Note: the PDK is modified. The flow below ran on IHP SG13G2 with a modified .lib file, in which the cells' delays, pin capacitances and power were randomly rescaled. The results are therefore not those of the original IHP SG13G2. The other PDK files (.lef, .gds, wire RC) are unchanged.

### config.mk
export PLATFORM = ihp-sg13g2
export DESIGN_NAME = fifo_rd_sched_flat
export DESIGN_NICKNAME = d
export VERILOG_FILES = /design/src/rtl/fifo_rd_sched_if.sv /design/src/rtl/fifo_rd_sched.sv /design/src/flat_wrapper.sv
export SDC_FILE = /design/constraint.sdc
export NUM_CORES = 1
export LEC_CHECK = 0
export ABC_CLOCK_PERIOD_IN_PS = 11500
export BUFFER_PORTS_ARGS = -buffer_cell sg13g2_buf_2
export CAP_MARGIN = 0
export CELL_PAD_IN_SITES_DETAIL_PLACEMENT = 1
export CELL_PAD_IN_SITES_GLOBAL_PLACEMENT = 1
export CORE_UTILIZATION = 53
export CTS_CLUSTER_SIZE = 4
export DETAILED_ROUTE_END_ITERATION = 7
export HOLD_SLACK_MARGIN = 0.15
export LIB_FILES = /design/modified/sg13g2_stdcell_typ_1p20V_25C.lib
export PLACE_DENSITY = 0.95
export SLEW_MARGIN = 20
export SYNTH_ARGS = -nofsm -noshare
export SYNTH_HDL_FRONTEND = slang
export SYNTH_SLANG_ARGS = --single-unit
### constraint.sdc
create_clock -name clk_i -period 11.5 [get_ports clk_i]
set_clock_uncertainty 0.05 [all_clocks]
set_input_delay 1.15 -clock clk_i [delete_from_list [all_inputs] [get_ports clk_i]]
set_output_delay 1.15 -clock clk_i [all_outputs]
set_load 0.02 [all_outputs]
### src/rtl/fifo_rd_sched_if.sv
// Signal bundle between the read scheduler, the FIFO read port and the downstream stream.
interface fifo_rd_sched_if #(
  parameter int DATA_WIDTH = 36
);
  logic                  fifo_rd_en_o;
  logic [DATA_WIDTH-1:0] fifo_rd_data_i;
  logic                  fifo_empty_i;
  logic [DATA_WIDTH-1:0] m_data_o;
  logic                  m_valid_o;
  logic                  m_ready_i;

  modport master (
    output fifo_rd_en_o, m_data_o, m_valid_o,
    input  fifo_rd_data_i, fifo_empty_i, m_ready_i
  );

  modport slave (
    input  fifo_rd_en_o, m_data_o, m_valid_o,
    output fifo_rd_data_i, fifo_empty_i, m_ready_i
  );
endinterface

### src/rtl/fifo_rd_sched.sv
// Credit-based read scheduler: turns a fixed-latency FIFO read port into a valid/ready stream
// with burst/continuous sequencing and a small skid buffer absorbing the read latency.
module fifo_rd_sched #(
  parameter int    DATA_WIDTH = 36,
  parameter string REGMODE    = "reg",
  parameter int    SKID_DEPTH = 4,
  parameter int    CNT_WIDTH  = 16
) (
  input  logic                 clk_i,
  input  logic                 rst_i,
  input  logic                 start_i,
  input  logic                 stop_i,
  input  logic [CNT_WIDTH-1:0] burst_len_i,
  output logic                 busy_o,
  output logic                 done_o,
  output logic [CNT_WIDTH-1:0] rd_count_o,
  fifo_rd_sched_if.master      bus
);
  localparam int          LAT     = (REGMODE == "noreg") ? 1 : 2;
  localparam int          PTR_W   = $clog2(SKID_DEPTH);
  localparam int          OCC_W   = $clog2(SKID_DEPTH + 1);
  localparam int          FLT_W   = $clog2(LAT + 1);
  localparam logic [31:0] DEPTH_U = SKID_DEPTH;

  typedef enum logic [1:0] {S_IDLE, S_RUN, S_DRAIN, S_DONE} state_t;

  state_t                 state_q, state_d;
  logic [CNT_WIDTH-1:0]   len_q, len_d;
  logic [CNT_WIDTH-1:0]   issued_q, issued_d;
  logic [CNT_WIDTH-1:0]   rd_count_q, rd_count_d;
  logic [LAT-1:0]         vld_q;
  logic [FLT_W-1:0]       inflight;
  logic [DATA_WIDTH-1:0]  mem_q [SKID_DEPTH];
  logic [PTR_W-1:0]       wr_ptr_q, rd_ptr_q;
  logic [OCC_W-1:0]       occ_q;
  logic                   rd_en, push, pop, credit_ok, len_ok;

  always_comb begin
    inflight = '0;
    for (int i = 0; i < LAT; i++) begin
      inflight = inflight + FLT_W'(vld_q[i]);
    end
  end

  // Credit uses occupancy before this cycle's pop so rd_en never depends on m_ready_i.
  assign credit_ok = (32'(inflight) + 32'(occ_q)) < DEPTH_U;
  assign len_ok    = (len_q == '0) || (issued_q < len_q);
  assign rd_en     = (state_q == S_RUN) && !bus.fifo_empty_i && credit_ok && len_ok;
  assign push      = vld_q[LAT-1];
  assign pop       = bus.m_valid_o && bus.m_ready_i;

  always_comb begin
    state_d    = state_q;
    len_d      = len_q;
    issued_d   = issued_q;
    rd_count_d = rd_count_q + CNT_WIDTH'(pop);
    unique case (state_q)
      S_IDLE: begin
        if (start_i) begin
          state_d    = S_RUN;
          len_d      = burst_len_i;
          issued_d   = '0;
          rd_count_d = '0;
        end
      end
      S_RUN: begin
        issued_d = issued_q + CNT_WIDTH'(rd_en);
        if (stop_i || ((len_q != '0) && (issued_d == len_q))) begin
          state_d = S_DRAIN;
        end
      end
      S_DRAIN: begin
        if ((inflight == '0) && (occ_q == '0)) begin
          state_d = S_DONE;
        end
      end
      S_DONE:  state_d = S_IDLE;
      default: state_d = S_IDLE;
    endcase
  end

  always_ff @(posedge clk_i or posedge rst_i) begin
    if (rst_i) begin
      state_q    <= S_IDLE;
      len_q      <= '0;
      issued_q   <= '0;
      rd_count_q <= '0;
      vld_q      <= '0;
    end else begin
      state_q    <= state_d;
      len_q      <= len_d;
      issued_q   <= issued_d;
      rd_count_q <= rd_count_d;
      vld_q[0]   <= rd_en;
      for (int i = 1; i < LAT; i++) begin
        vld_q[i] <= vld_q[i-1];
      end
    end
  end

  // Skid buffer is a circular queue; depth need not be a power of two.
  always_ff @(posedge clk_i or posedge rst_i) begin
    if (rst_i) begin
      wr_ptr_q <= '0;
      rd_ptr_q <= '0;
      occ_q    <= '0;
      for (int i = 0; i < SKID_DEPTH; i++) begin
        mem_q[i] <= '0;
      end
    end else begin
      if (push) begin
        mem_q[wr_ptr_q] <= bus.fifo_rd_data_i;
        wr_ptr_q        <= (wr_ptr_q == PTR_W'(SKID_DEPTH - 1)) ? '0 : wr_ptr_q + 1'b1;
      end
      if (pop) begin
        rd_ptr_q <= (rd_ptr_q == PTR_W'(SKID_DEPTH - 1)) ? '0 : rd_ptr_q + 1'b1;
      end
      occ_q <= occ_q + OCC_W'(push) - OCC_W'(pop);
    end
  end

`ifndef SYNTHESIS
  assert property (@(posedge clk_i) disable iff (rst_i) !(push && (occ_q == OCC_W'(SKID_DEPTH))))
    else $error("fifo_rd_sched: skid push while full");
`endif

  assign bus.fifo_rd_en_o = rd_en;
  assign bus.m_valid_o    = (occ_q != '0);
  assign bus.m_data_o     = mem_q[rd_ptr_q];
  assign busy_o           = (state_q != S_IDLE);
  assign done_o           = (state_q == S_DONE);
  assign rd_count_o       = rd_count_q;
endmodule
### src/flat_wrapper.sv
// flat-port wrapper written by rule: the top's interface ports become plain ports
module fifo_rd_sched_flat 
#(
  parameter int    DATA_WIDTH = 36,
  parameter string REGMODE    = "   ",
  parameter int    SKID_DEPTH = 4,
  parameter int    CNT_WIDTH  = 16
)
  (clk_i, rst_i, start_i, stop_i, burst_len_i, busy_o, done_o, rd_count_o, bus_fifo_rd_en_o, bus_m_data_o, bus_m_valid_o, bus_fifo_rd_data_i, bus_fifo_empty_i, bus_m_ready_i);
  fifo_rd_sched_if #(.DATA_WIDTH(DATA_WIDTH)) bus_i ();
  input  logic clk_i;
  input  logic rst_i;
  input  logic start_i;
  input  logic stop_i;
  input  logic [CNT_WIDTH-1:0] burst_len_i;
  output logic busy_o;
  output logic done_o;
  output logic [CNT_WIDTH-1:0] rd_count_o;
  output wire logic [$bits(bus_i.fifo_rd_en_o)-1:0] bus_fifo_rd_en_o;
  output wire logic [$bits(bus_i.m_data_o)-1:0] bus_m_data_o;
  output wire logic [$bits(bus_i.m_valid_o)-1:0] bus_m_valid_o;
  input wire logic [$bits(bus_i.fifo_rd_data_i)-1:0] bus_fifo_rd_data_i;
  input wire logic [$bits(bus_i.fifo_empty_i)-1:0] bus_fifo_empty_i;
  input wire logic [$bits(bus_i.m_ready_i)-1:0] bus_m_ready_i;
  assign bus_fifo_rd_en_o = bus_i.fifo_rd_en_o;
  assign bus_m_data_o = bus_i.m_data_o;
  assign bus_m_valid_o = bus_i.m_valid_o;
  assign bus_i.fifo_rd_data_i = bus_fifo_rd_data_i;
  assign bus_i.fifo_empty_i = bus_fifo_empty_i;
  assign bus_i.m_ready_i = bus_m_ready_i;
  fifo_rd_sched #(.DATA_WIDTH(DATA_WIDTH), .REGMODE(REGMODE), .SKID_DEPTH(SKID_DEPTH), .CNT_WIDTH(CNT_WIDTH)) u_core (.clk_i(clk_i), .rst_i(rst_i), .start_i(start_i), .stop_i(stop_i), .burst_len_i(burst_len_i), .busy_o(busy_o), .done_o(done_o), .rd_count_o(rd_count_o), .bus(bus_i));
endmodule
### ihp-sg13g2_excerpts/config.mk
# Excerpt of ihp-sg13g2/config.mk
# The design's config.mk overrides what is set with ?=.
export DONT_USE_CELLS += \
sg13g2_lgcp_1 \
sg13g2_sighold \
sg13g2_slgcp_1 \
sg13g2_dfrbp_2
export IO_PLACER_V ?= Metal2
export IO_PLACER_H ?= Metal3
export MIN_ROUTING_LAYER    ?= Metal2
export MAX_ROUTING_LAYER    ?= Metal5
### ihp-sg13g2_excerpts/tech.lef
# Excerpt of ihp-sg13g2/lef/sg13g2_tech.lef
LAYER Metal2
  TYPE ROUTING ;
  DIRECTION VERTICAL ;
  PITCH 0.48 ;
  WIDTH 0.20 ;
END Metal2
LAYER Metal3
  TYPE ROUTING ;
  DIRECTION HORIZONTAL ;
  PITCH 0.42 ;
  WIDTH 0.20 ;
END Metal3
LAYER Metal4
  TYPE ROUTING ;
  DIRECTION VERTICAL ;
  PITCH 0.48 ;
  WIDTH 0.20 ;
END Metal4
LAYER Metal5
  TYPE ROUTING ;
  DIRECTION HORIZONTAL ;
  PITCH 0.42 ;
  WIDTH 0.20 ;
END Metal5
# Excerpt of ihp-sg13g2/lef/sg13g2_stdcell.lef
SITE CoreSite
  CLASS CORE ;
  SIZE 0.48 BY 3.78 ;
END CoreSite
### ihp-sg13g2_excerpts/setRC.tcl
# Excerpt of ihp-sg13g2/setRC.tcl
# kohm/um and pF/um, for estimates until the routed wires are extracted.
set_layer_rc -layer Metal2 -resistance 2.53519E-03 -capacitance 1.69121E-04
set_layer_rc -layer Metal3 -resistance 1.54329E-03 -capacitance 1.82832E-04
set_layer_rc -layer Metal4 -resistance 6.31424E-04 -capacitance 1.66454E-04
set_layer_rc -layer Metal5 -resistance 6.84051E-04 -capacitance 8.57431E-05
set_wire_rc -signal -resistance 2.07259E-03 -capacitance 1.73072E-04
set_wire_rc -clock -resistance 2.48603E-03 -capacitance 1.44812E-04
### ihp-sg13g2_excerpts/modified/cells.lib
/* modified .lib (not the original values) */
/* Excerpt of the modified library that the flow read. It holds, for a selection of cell families,
   the type with the most instances after synthesis. Some cells of the worst setup path after
   synthesis are included. Delay tables are given for some arcs of that path, cut to the rows and
   columns near its slews and loads. The other tables are samples, cut to their first index points.
   Other cells, attributes and tables are omitted. */
/* /design/modified/sg13g2_stdcell_typ_1p20V_25C.lib (modified) */
library (sg13g2_stdcell_typ_1p20V_25C) {
  delay_model : table_lookup;
  capacitive_load_unit (1,pf);
  leakage_power_unit : "1pW";
  time_unit : "1ns";
  voltage_unit : "1V";
  nom_voltage : 1.2;
  power_lut_template (POWER_7x7ds1) {
    variable_1 : input_transition_time;
    variable_2 : total_output_net_capacitance;
  }
  lu_table_template (TIMING_DELAY_7x7ds1) {
    variable_1 : input_net_transition;
    variable_2 : total_output_net_capacitance;
  }
  power_lut_template (passive_POWER_7x1ds1) {
    variable_1 : input_transition_time;
  }
  cell (sg13g2_a21oi_1) {
    area : 9.072;
    cell_leakage_power : 148.82;
    pin (Y) {
      direction : "output";
      function : "!((A1*A2)+B1)";
      max_capacitance : 0.3;
      timing () {
        related_pin : "A1";
        timing_sense : negative_unate;
        timing_type : combinational;
        cell_rise (TIMING_DELAY_7x7ds1) {
          index_1 ("0.0186, 0.0966, 0.174");
          index_2 ("0.001, 0.0234, 0.039");
          values ( \
            "0.0403428, 0.153685, 0.231113", \
            "0.0624771, 0.181599, 0.259392", \
            "0.0745935, 0.205069, 0.283852" \
          );
        }
      }
    }
    pin (A1) {
      direction : "input";
      capacitance : 0.00298378;
    }
    pin (A2) {
      direction : "input";
      capacitance : 0.003019;
    }
    pin (B1) {
      direction : "input";
      capacitance : 0.00284951;
    }
  }
  cell (sg13g2_and2_1) {
    area : 9.072;
    cell_leakage_power : 309.623;
    pin (X) {
      direction : "output";
      function : "(A*B)";
      max_capacitance : 0.3;
      timing () {
        related_pin : "A";
        timing_sense : positive_unate;
        timing_type : combinational;
        cell_rise (TIMING_DELAY_7x7ds1) {
          index_1 ("0.0186, 0.0966");
          index_2 ("0.001, 0.0234");
          values ( \
            "0.0722643, 0.147239", \
            "0.107351, 0.183387" \
          );
        }
      }
    }
    pin (A) {
      direction : "input";
      capacitance : 0.00279682;
    }
    pin (B) {
      direction : "input";
      capacitance : 0.00278973;
    }
  }
  cell (sg13g2_buf_1) {
    area : 7.2576;
    cell_leakage_power : 186.436;
    pin (X) {
      direction : "output";
      function : "A";
      max_capacitance : 0.3;
      timing () {
        related_pin : "A";
        timing_sense : positive_unate;
        timing_type : combinational;
        cell_rise (TIMING_DELAY_7x7ds1) {
          index_1 ("0.0186, 0.0966, 0.174");
          index_2 ("0.0234, 0.039, 0.0648, 0.108");
          values ( \
            "0.119928, 0.165247, 0.240052, 0.365008", \
            "0.155197, 0.20059, 0.275278, 0.400425", \
            "0.17761, 0.222917, 0.29773, 0.42271" \
          );
        }
        cell_fall (TIMING_DELAY_7x7ds1) {
          index_1 ("0.0186, 0.0966");
          index_2 ("0.001, 0.0234");
          values ( \
            "0.0548062, 0.112207", \
            "0.0889006, 0.147821" \
          );
        }
      }
    }
    pin (A) {
      direction : "input";
      capacitance : 0.00244446;
    }
  }
  cell (sg13g2_dfrbpq_1) {
    area : 48.9888;
    cell_leakage_power : 602.409;
    pin (Q) {
      direction : "output";
      function : "IQ";
      max_capacitance : 0.3;
      timing () {
        related_pin : "CLK";
        timing_sense : non_unate;
        timing_type : rising_edge;
        cell_rise (TIMING_DELAY_7x7ds1) {
          index_1 ("0.0186, 0.0966");
          index_2 ("0.001, 0.0234, 0.039");
          values ( \
            "0.148496, 0.210478, 0.251628", \
            "0.184189, 0.246717, 0.287977" \
          );
        }
      }
    }
    pin (CLK) {
      direction : "input";
      capacitance : 0.00368367;
      internal_power () {
        rise_power (passive_POWER_7x1ds1) {
          index_1 ("0.0186, 0.0966, 0.174");
          values ( \
            "0.0149132, 0.0143917, 0.0144273" \
          );
        }
      }
    }
    pin (D) {
      direction : "input";
      capacitance : 0.00188809;
    }
    pin (RESET_B) {
      direction : "input";
      capacitance : 0.00676526;
    }
    ff (IQ,IQN) {
      clear : "RESET_B'";
      clocked_on : "CLK";
      next_state : "D";
    }
  }
  cell (sg13g2_inv_1) {
    area : 5.4432;
    cell_leakage_power : 86.3144;
    pin (Y) {
      direction : "output";
      function : "!(A)";
      max_capacitance : 0.3;
      timing () {
        related_pin : "A";
        timing_sense : negative_unate;
        timing_type : combinational;
        cell_rise (TIMING_DELAY_7x7ds1) {
          index_1 ("0.0186, 0.0966, 0.174");
          index_2 ("0.001, 0.0234, 0.039");
          values ( \
            "0.0170687, 0.0704644, 0.106354", \
            "0.0330617, 0.105725, 0.143044", \
            "0.0410512, 0.133655, 0.175327" \
          );
        }
      }
    }
    pin (A) {
      direction : "input";
      capacitance : 0.00329757;
    }
  }
  cell (sg13g2_mux2_1) {
    area : 18.144;
    cell_leakage_power : 278.363;
    pin (X) {
      direction : "output";
      function : "(!S*A0)+(S*A1)";
      max_capacitance : 0.3;
      timing () {
        related_pin : "A0";
        timing_sense : positive_unate;
        timing_type : combinational;
        cell_rise (TIMING_DELAY_7x7ds1) {
          index_1 ("0.0186, 0.0966");
          index_2 ("0.001, 0.0234");
          values ( \
            "0.0964255, 0.182619", \
            "0.13977, 0.226369" \
          );
        }
      }
      internal_power () {
        related_pin : "S";
        rise_power (POWER_7x7ds1) {
          index_1 ("0.0186, 0.0966");
          index_2 ("0.001, 0.0234, 0.039");
          values ( \
            "0.0112552, 0.0117271, 0.0117612", \
            "0.0111419, 0.0115899, 0.0116624" \
          );
        }
      }
    }
    pin (A0) {
      direction : "input";
      capacitance : 0.00314202;
    }
    pin (A1) {
      direction : "input";
      capacitance : 0.00325961;
    }
    pin (S) {
      direction : "input";
      capacitance : 0.00570685;
    }
  }
  cell (sg13g2_nand2_1) {
    area : 7.2576;
    cell_leakage_power : 117.806;
    pin (Y) {
      direction : "output";
      function : "!(A*B)";
      max_capacitance : 0.3;
      timing () {
        related_pin : "A";
        timing_sense : negative_unate;
        timing_type : combinational;
        cell_rise (TIMING_DELAY_7x7ds1) {
          index_1 ("0.0186, 0.0966, 0.174");
          index_2 ("0.001, 0.0234");
          values ( \
            "0.0299878, 0.114656", \
            "0.0576914, 0.170957", \
            "0.0715167, 0.215567" \
          );
        }
      }
    }
    pin (A) {
      direction : "input";
      capacitance : 0.00352083;
    }
    pin (B) {
      direction : "input";
      capacitance : 0.00363331;
    }
  }
  cell (sg13g2_nor2_1) {
    area : 7.2576;
    cell_leakage_power : 90.3866;
    pin (Y) {
      direction : "output";
      function : "!(A+B)";
      max_capacitance : 0.3;
      timing () {
        related_pin : "A";
        timing_sense : negative_unate;
        timing_type : combinational;
        cell_rise (TIMING_DELAY_7x7ds1) {
          index_1 ("0.0186, 0.0966");
          index_2 ("0.001, 0.0234");
          values ( \
            "0.060405, 0.249", \
            "0.0944793, 0.293818" \
          );
        }
      }
    }
    pin (A) {
      direction : "input";
      capacitance : 0.00328393;
    }
    pin (B) {
      direction : "input";
      capacitance : 0.00315258;
    }
  }
  cell (sg13g2_o21ai_1) {
    area : 9.072;
    cell_leakage_power : 174.763;
    pin (Y) {
      direction : "output";
      function : "!((A1+A2)*B1)";
      max_capacitance : 0.3;
      timing () {
        related_pin : "A1";
        timing_sense : negative_unate;
        timing_type : combinational;
        cell_rise (TIMING_DELAY_7x7ds1) {
          index_1 ("0.0186, 0.0966");
          index_2 ("0.001, 0.0234");
          values ( \
            "0.0634994, 0.212446", \
            "0.0905809, 0.24323" \
          );
        }
      }
      internal_power () {
        related_pin : "B1";
        rise_power (POWER_7x7ds1) {
          index_1 ("0.0186, 0.0966");
          index_2 ("0.001, 0.0234");
          values ( \
            "0.00150174, 0.00195714", \
            "0.00136574, 0.00174785" \
          );
        }
      }
    }
    pin (A1) {
      direction : "input";
      capacitance : 0.00337155;
    }
    pin (A2) {
      direction : "input";
      capacitance : 0.0033406;
    }
    pin (B1) {
      direction : "input";
      capacitance : 0.00320963;
    }
  }
  cell (sg13g2_or2_1) {
    area : 9.072;
    cell_leakage_power : 195.321;
    pin (X) {
      direction : "output";
      function : "(A+B)";
      max_capacitance : 0.3;
    }
    pin (A) {
      direction : "input";
      capacitance : 0.00224656;
    }
    pin (B) {
      direction : "input";
      capacitance : 0.00209038;
    }
  }
  cell (sg13g2_or4_1) {
    area : 14.5152;
    pin (X) {
      direction : "output";
      function : "(A+B+C+D)";
      max_capacitance : 0.3;
      timing () {
        related_pin : "B";
        timing_sense : positive_unate;
        timing_type : combinational;
        cell_fall (TIMING_DELAY_7x7ds1) {
          index_1 ("0.0186, 0.0966");
          index_2 ("0.001, 0.0234");
          values ( \
            "0.14506, 0.214606", \
            "0.166281, 0.235953" \
          );
        }
      }
    }
    pin (A) {
      direction : "input";
      capacitance : 0.00235494;
    }
    pin (B) {
      direction : "input";
      capacitance : 0.00227241;
    }
    pin (C) {
      direction : "input";
      capacitance : 0.00224259;
    }
    pin (D) {
      direction : "input";
      capacitance : 0.00216788;
    }
  }
  cell (sg13g2_xnor2_1) {
    area : 14.5152;
    cell_leakage_power : 360.319;
    pin (Y) {
      direction : "output";
      function : "!(A^B)";
      max_capacitance : 0.3;
      timing () {
        related_pin : "A";
        timing_sense : non_unate;
        timing_type : combinational;
        cell_rise (TIMING_DELAY_7x7ds1) {
          index_1 ("0.0186, 0.0966");
          index_2 ("0.001, 0.0234, 0.039");
          values ( \
            "0.0647314, 0.221834, 0.328853", \
            "0.097506, 0.260114, 0.367566" \
          );
        }
      }
    }
    pin (A) {
      direction : "input";
      capacitance : 0.00584666;
    }
    pin (B) {
      direction : "input";
      capacitance : 0.00529184;
    }
  }
}
# results with the modified .lib
# --- Use of the excerpt's cells after synthesis ---
synth_cell_usage:
  columns: ["cell", "count", "area_um2"]
  rows:
  - ["dfrbpq_1", 203, 9944.7]
  - ["mux2_1", 162, 2939.3]
  - ["buf_1", 50, 362.9]
  - ["o21ai_1", 43, 390.1]
  - ["nand2_1", 32, 232.2]
  - ["nor2_1", 27, 196.0]
  - ["a21oi_1", 25, 226.8]
  - ["xnor2_1", 20, 290.3]
  - ["inv_1", 18, 98.0]
  - ["and2_1", 14, 127.0]
  - ["or2_1", 3, 27.2]
  - ["or4_1", 2, 29.0]
  - ["other types (22)", 190, 3116.9]
  - ["total", 789, 17980.5]

# --- Slew, load and delay along the worst setup path after synthesis ---
# OpenSTA, ideal clock, no wires.
synth_launch:
  path_kind: "input to output"
  input_arrival_ns: 1.1500
synth_path_arcs:
  columns: ["cell", "pins", "edges", "input_slew_ns", "output_load_pF", "cell_delay_ns"]
  rows:
  - ["or4_1", "B to X", "fall to fall", 0.0000, 0.0024, 0.1444]
  - ["buf_1", "A to X", "fall to fall", 0.0326, 0.0221, 0.1152]
  - ["nor2_1", "A to Y", "fall to rise", 0.0791, 0.0117, 0.1808]
  - ["buf_1", "A to X", "rise to rise", 0.1695, 0.0521, 0.2597]
synth_path_end:
  arrival_time_ns: 1.8500
  required_ns: 10.3000
  path_slack_ns: 8.4500

# results with the modified .lib
==> impl_metrics.yaml <==
outcome:
  status: "completed"
synthesis:
  syn_inst: 789
  synth-simple-area-share_pct: 9.89
  netlist_area_um2: 18000
  postSynthAreaPerCell_um2: 22.8
  synth_comb_area_leader: "multiplexers"
  syn-num-nets: 847
  synth_cell_types: 34
  synth_most_common_cell: "dfrbpq_1"
  synthXorXnorAreaFrac_pct: 2.74
  synth-warning-count: 1
  yosys-top-cells-count: "203 x dfrbpq_1, 162 x mux2_1, 50 x buf_1, 43 x o21ai_1, 36 x mux4_1"
  netlist.area_leader.share_pct: 55.3
  synth-seq-area-share_pct: 55.3
  ys_seq_elements: 203
  synth_top_cell_by_area: "dfrbpq_1"
  synth_mux_area_share_pct: 24.0
  synth_compound_area_share_pct: 4.40
  ys_top_cells_by_area: "dfrbpq_1 55%, mux2_1 16%, mux4_1 7.6%, o21ai_1 2.2%, buf_1 2.0%"
  synthFlopType: "dfrbpq_1"
clock_tree:
  cts_max_path_buffers: 3
  hold_buffers: 0
  cts.sinks: 203
  htree_levels: 3
  cts.repair.resized: 0
  worstSkewPairLatency_ns: 0.35
  root_buffer: "buf_8"
  cts_tree: "built"
  cts_buffers: 60
  cts_setup_buffers: 0
  path_clk_slew_ns: 0.03
die:
  initial_core_util_pct: 53.9
  die-width_um: 219
  ios: 114
  well_tap_count: 0
  fp-row-count: 48
  core_um2: 33400
  dieArea_um2: 48000
  die_height_um: 219
power_and_ir_drop:
  pwr-share-seq_pct: 50.4
  clockPowerShare_pct: 26.9
  ir_drop_uv: 1470
  p_int_w: 0.00307
  power-per-cell-area_nw_per_um2: 182
  swShare_pct: 22.6
  pwr-share-comb_pct: 22.8
  p_leak_nw: 1520
  power_switching_w: 0.000898
worst_setup_path:
  crit_required_ns: 10.30
  cp-start-kind: "flop"
  arrival_ns: 2.27
  cpPeakStageDelay_ns: 0.51
  cp_num_buf_inv: 2
  critPathSlowestCell: "nand4_1"
  worst_setup_path_end_kind: "output pin"
  crit_family: "simple AND/OR/NAND/NOR gates"
  crit_type: "reg2out"
  path_max_fanout: 7
  path_cells: "nor4_1 -> nand4_1 -> inv_1 -> a21oi_1 -> nor2_1 -> buf_2"
job:
  cap_violations: 0
placed_design:
  place_area_um2: 19000
  routabilityCongestion: 0.529
  port_buffers: 113
  hpwl_um: 26900
worst_hold_path:
  min_path_type: "reg2reg"
grt:
  grt_pass1_wl_um: 61300
  grt_max_degree: 9
  track_usage_pct: 11.2
  grt_antenna_before_repair: 0
  grt-ovfl-total: 0
  grt_pass1_vias: 7626
sta:
  tightest_slew_ns: 0.834
  slew_violations: 0
  setup_violations: 0
  fmax_mhz: 288
  layout_min_cycle_time_ns: 3.47
  report.final.hold_viol_count: 0
  fin_crit_sh_pct: 30.2
  tns_ns: 0
  relSlewSlack_pct: 66.8
  grt_setup_unrepaired: "no"
  drv_fanout: 0
cells_and_area:
  final_nets: 1037
  num_antenna_cells: 0
  drive_gt1_share_pct: 18.6
  area_growth_pct: 21.2
  fillCellCount: 1783
  fin_area_um2: 21800
drt:
  final_antenna_net_count: 0
  wl_per_cell_um: 41.0
  routed_wirelength_um: 40300
  drtIter0Drc: 364
  first_pass_iters: 4
  num_vias: 7103
  via_per_inst: 7.23
  drc: 0
[metrics by stage]
step	util (%)	cells	total power [W]	hold WS, ns	worst slack (ns)
final	65.3	983	0.00397	0.174	8.03
after detailed placement	57.0	917	0.00287	0.166	8.17
after global placement	57.0	917	0.00283	0.163	8.30
after CTS	65.3	983	0.00397	0.174	7.99
after global routing	65.3	983	0.00408	0.181	7.75
after floorplan	-	789	0.00262	0.157	6.34
[worst register-to-register path, delay by kind of cell (launching register included)]
| family | cells | stage delay, ns |
|---|---|---|
| AOI/OAI and AO/OA | 3 | 0.46 |
| buffers and inverters | 1 | 0.13 |
| DFF | 1 | 0.21 |
| muxes | 1 | 0.24 |
| and+or+nand+nor | 4 | 1.46 |
[cell usage in the layout (no fill, tap or decap), types with 3 or more instances in the layout]
cell type,instances
a221oi_1,4
mux4_1,36
o21ai_1,43
a22oi_1,6
xnor2_1,20
dfrbpq_1,203
a21o_1,4
and2_1,14
a21oi_1,25
nand2_1,32
buf_2,113
nor2b_1,14
nor2_1,27
or2_1,3
nand2b_1,22
nor4_1,11
inv_1,18
and3_1,11
nor3_1,13
xor2_1,14
mux2_1,162
nand4_1,11
buf_16,56
buf_1,80
nand3_1,14
buf_8,9
and4_1,7
[cells by family after synthesis]
kind of cell,count (synthesis)
compound gates,82
xor+xnor,34
buf+inv,83
flops,203
mux,198
simple gates,189
[final cells by class]
class / instances / area [um^2] / area share [%]
Multi-Input combinational cell: 503 / 7370 / 33.8
Clock buffer: 66 / 2770 / 12.7
Inverter: 18 / 98.0 / 0.450
Sequential cell: 203 / 9940 / 45.6
Timing Repair Buffer: 193 / 1610 / 7.37
[final timing paths]
path,startpoint,endpoint,slack [ns],cells past startpoint
max in group asynchronous,rst_i,u_core.mem_q[132]$_DFFE_PP0P_,8.41,9
hold / removal,u_core.vld_q[0]$_DFF_PP0_,u_core.vld_q[1]$_DFF_PP0_,0.17,0
hold reg to reg,u_core.vld_q[0]$_DFF_PP0_,u_core.vld_q[1]$_DFF_PP0_,0.17,0
min in group asynchronous,rst_i,u_core.rd_count_o[4]$_DFF_PP0_,1.01,2
setup / recovery,u_core.len_q[10]$_DFFE_PP0P_,bus_fifo_rd_en_o,8.03,6
setup reg to reg,u_core.len_q[10]$_DFFE_PP0P_,u_core.state_q[0]$_DFFE_PP0P_,8.86,9
[per-layer routing]
metal / track usage (%) / vias to the layer above / wire length (um)
Metal4: 0.119 / 0 / 872
Metal5: 0 / - / 0
Metal1: - / 3420 / -
Metal2: 30.7 / 3539 / 23300
Metal3: 15.6 / 144 / 16200
[registers in the layout, summed over array words and instances, names as in the netlist]
| name | count |
|---|---|
| u_core.len_q | 16 |
| u_core.occ_q | 3 |
| u_core.state_q | 2 |
| u_core.rd_count_o | 16 |
| u_core.wr_ptr_q | 2 |
| u_core.mem_q | 144 |
| u_core.rd_ptr_q | 2 |
| u_core.vld_q | 2 |
| u_core.issued_q | 16 |
[power groups by stage]
stage	Sequential (W)	Combinational (W)	Clock, W
2_1_floorplan	0.00195	0.000677	0
3_3_place_gp	0.00197	0.000851	0
3_5_place_dp	0.00199	0.000878	0
4_1_cts	0.00200	0.000908	0.00107
5_1_grt	0.00202	0.000960	0.00110
6_report	0.00200	0.000905	0.00107
Note: power is estimated with default switching activity, not from simulation.
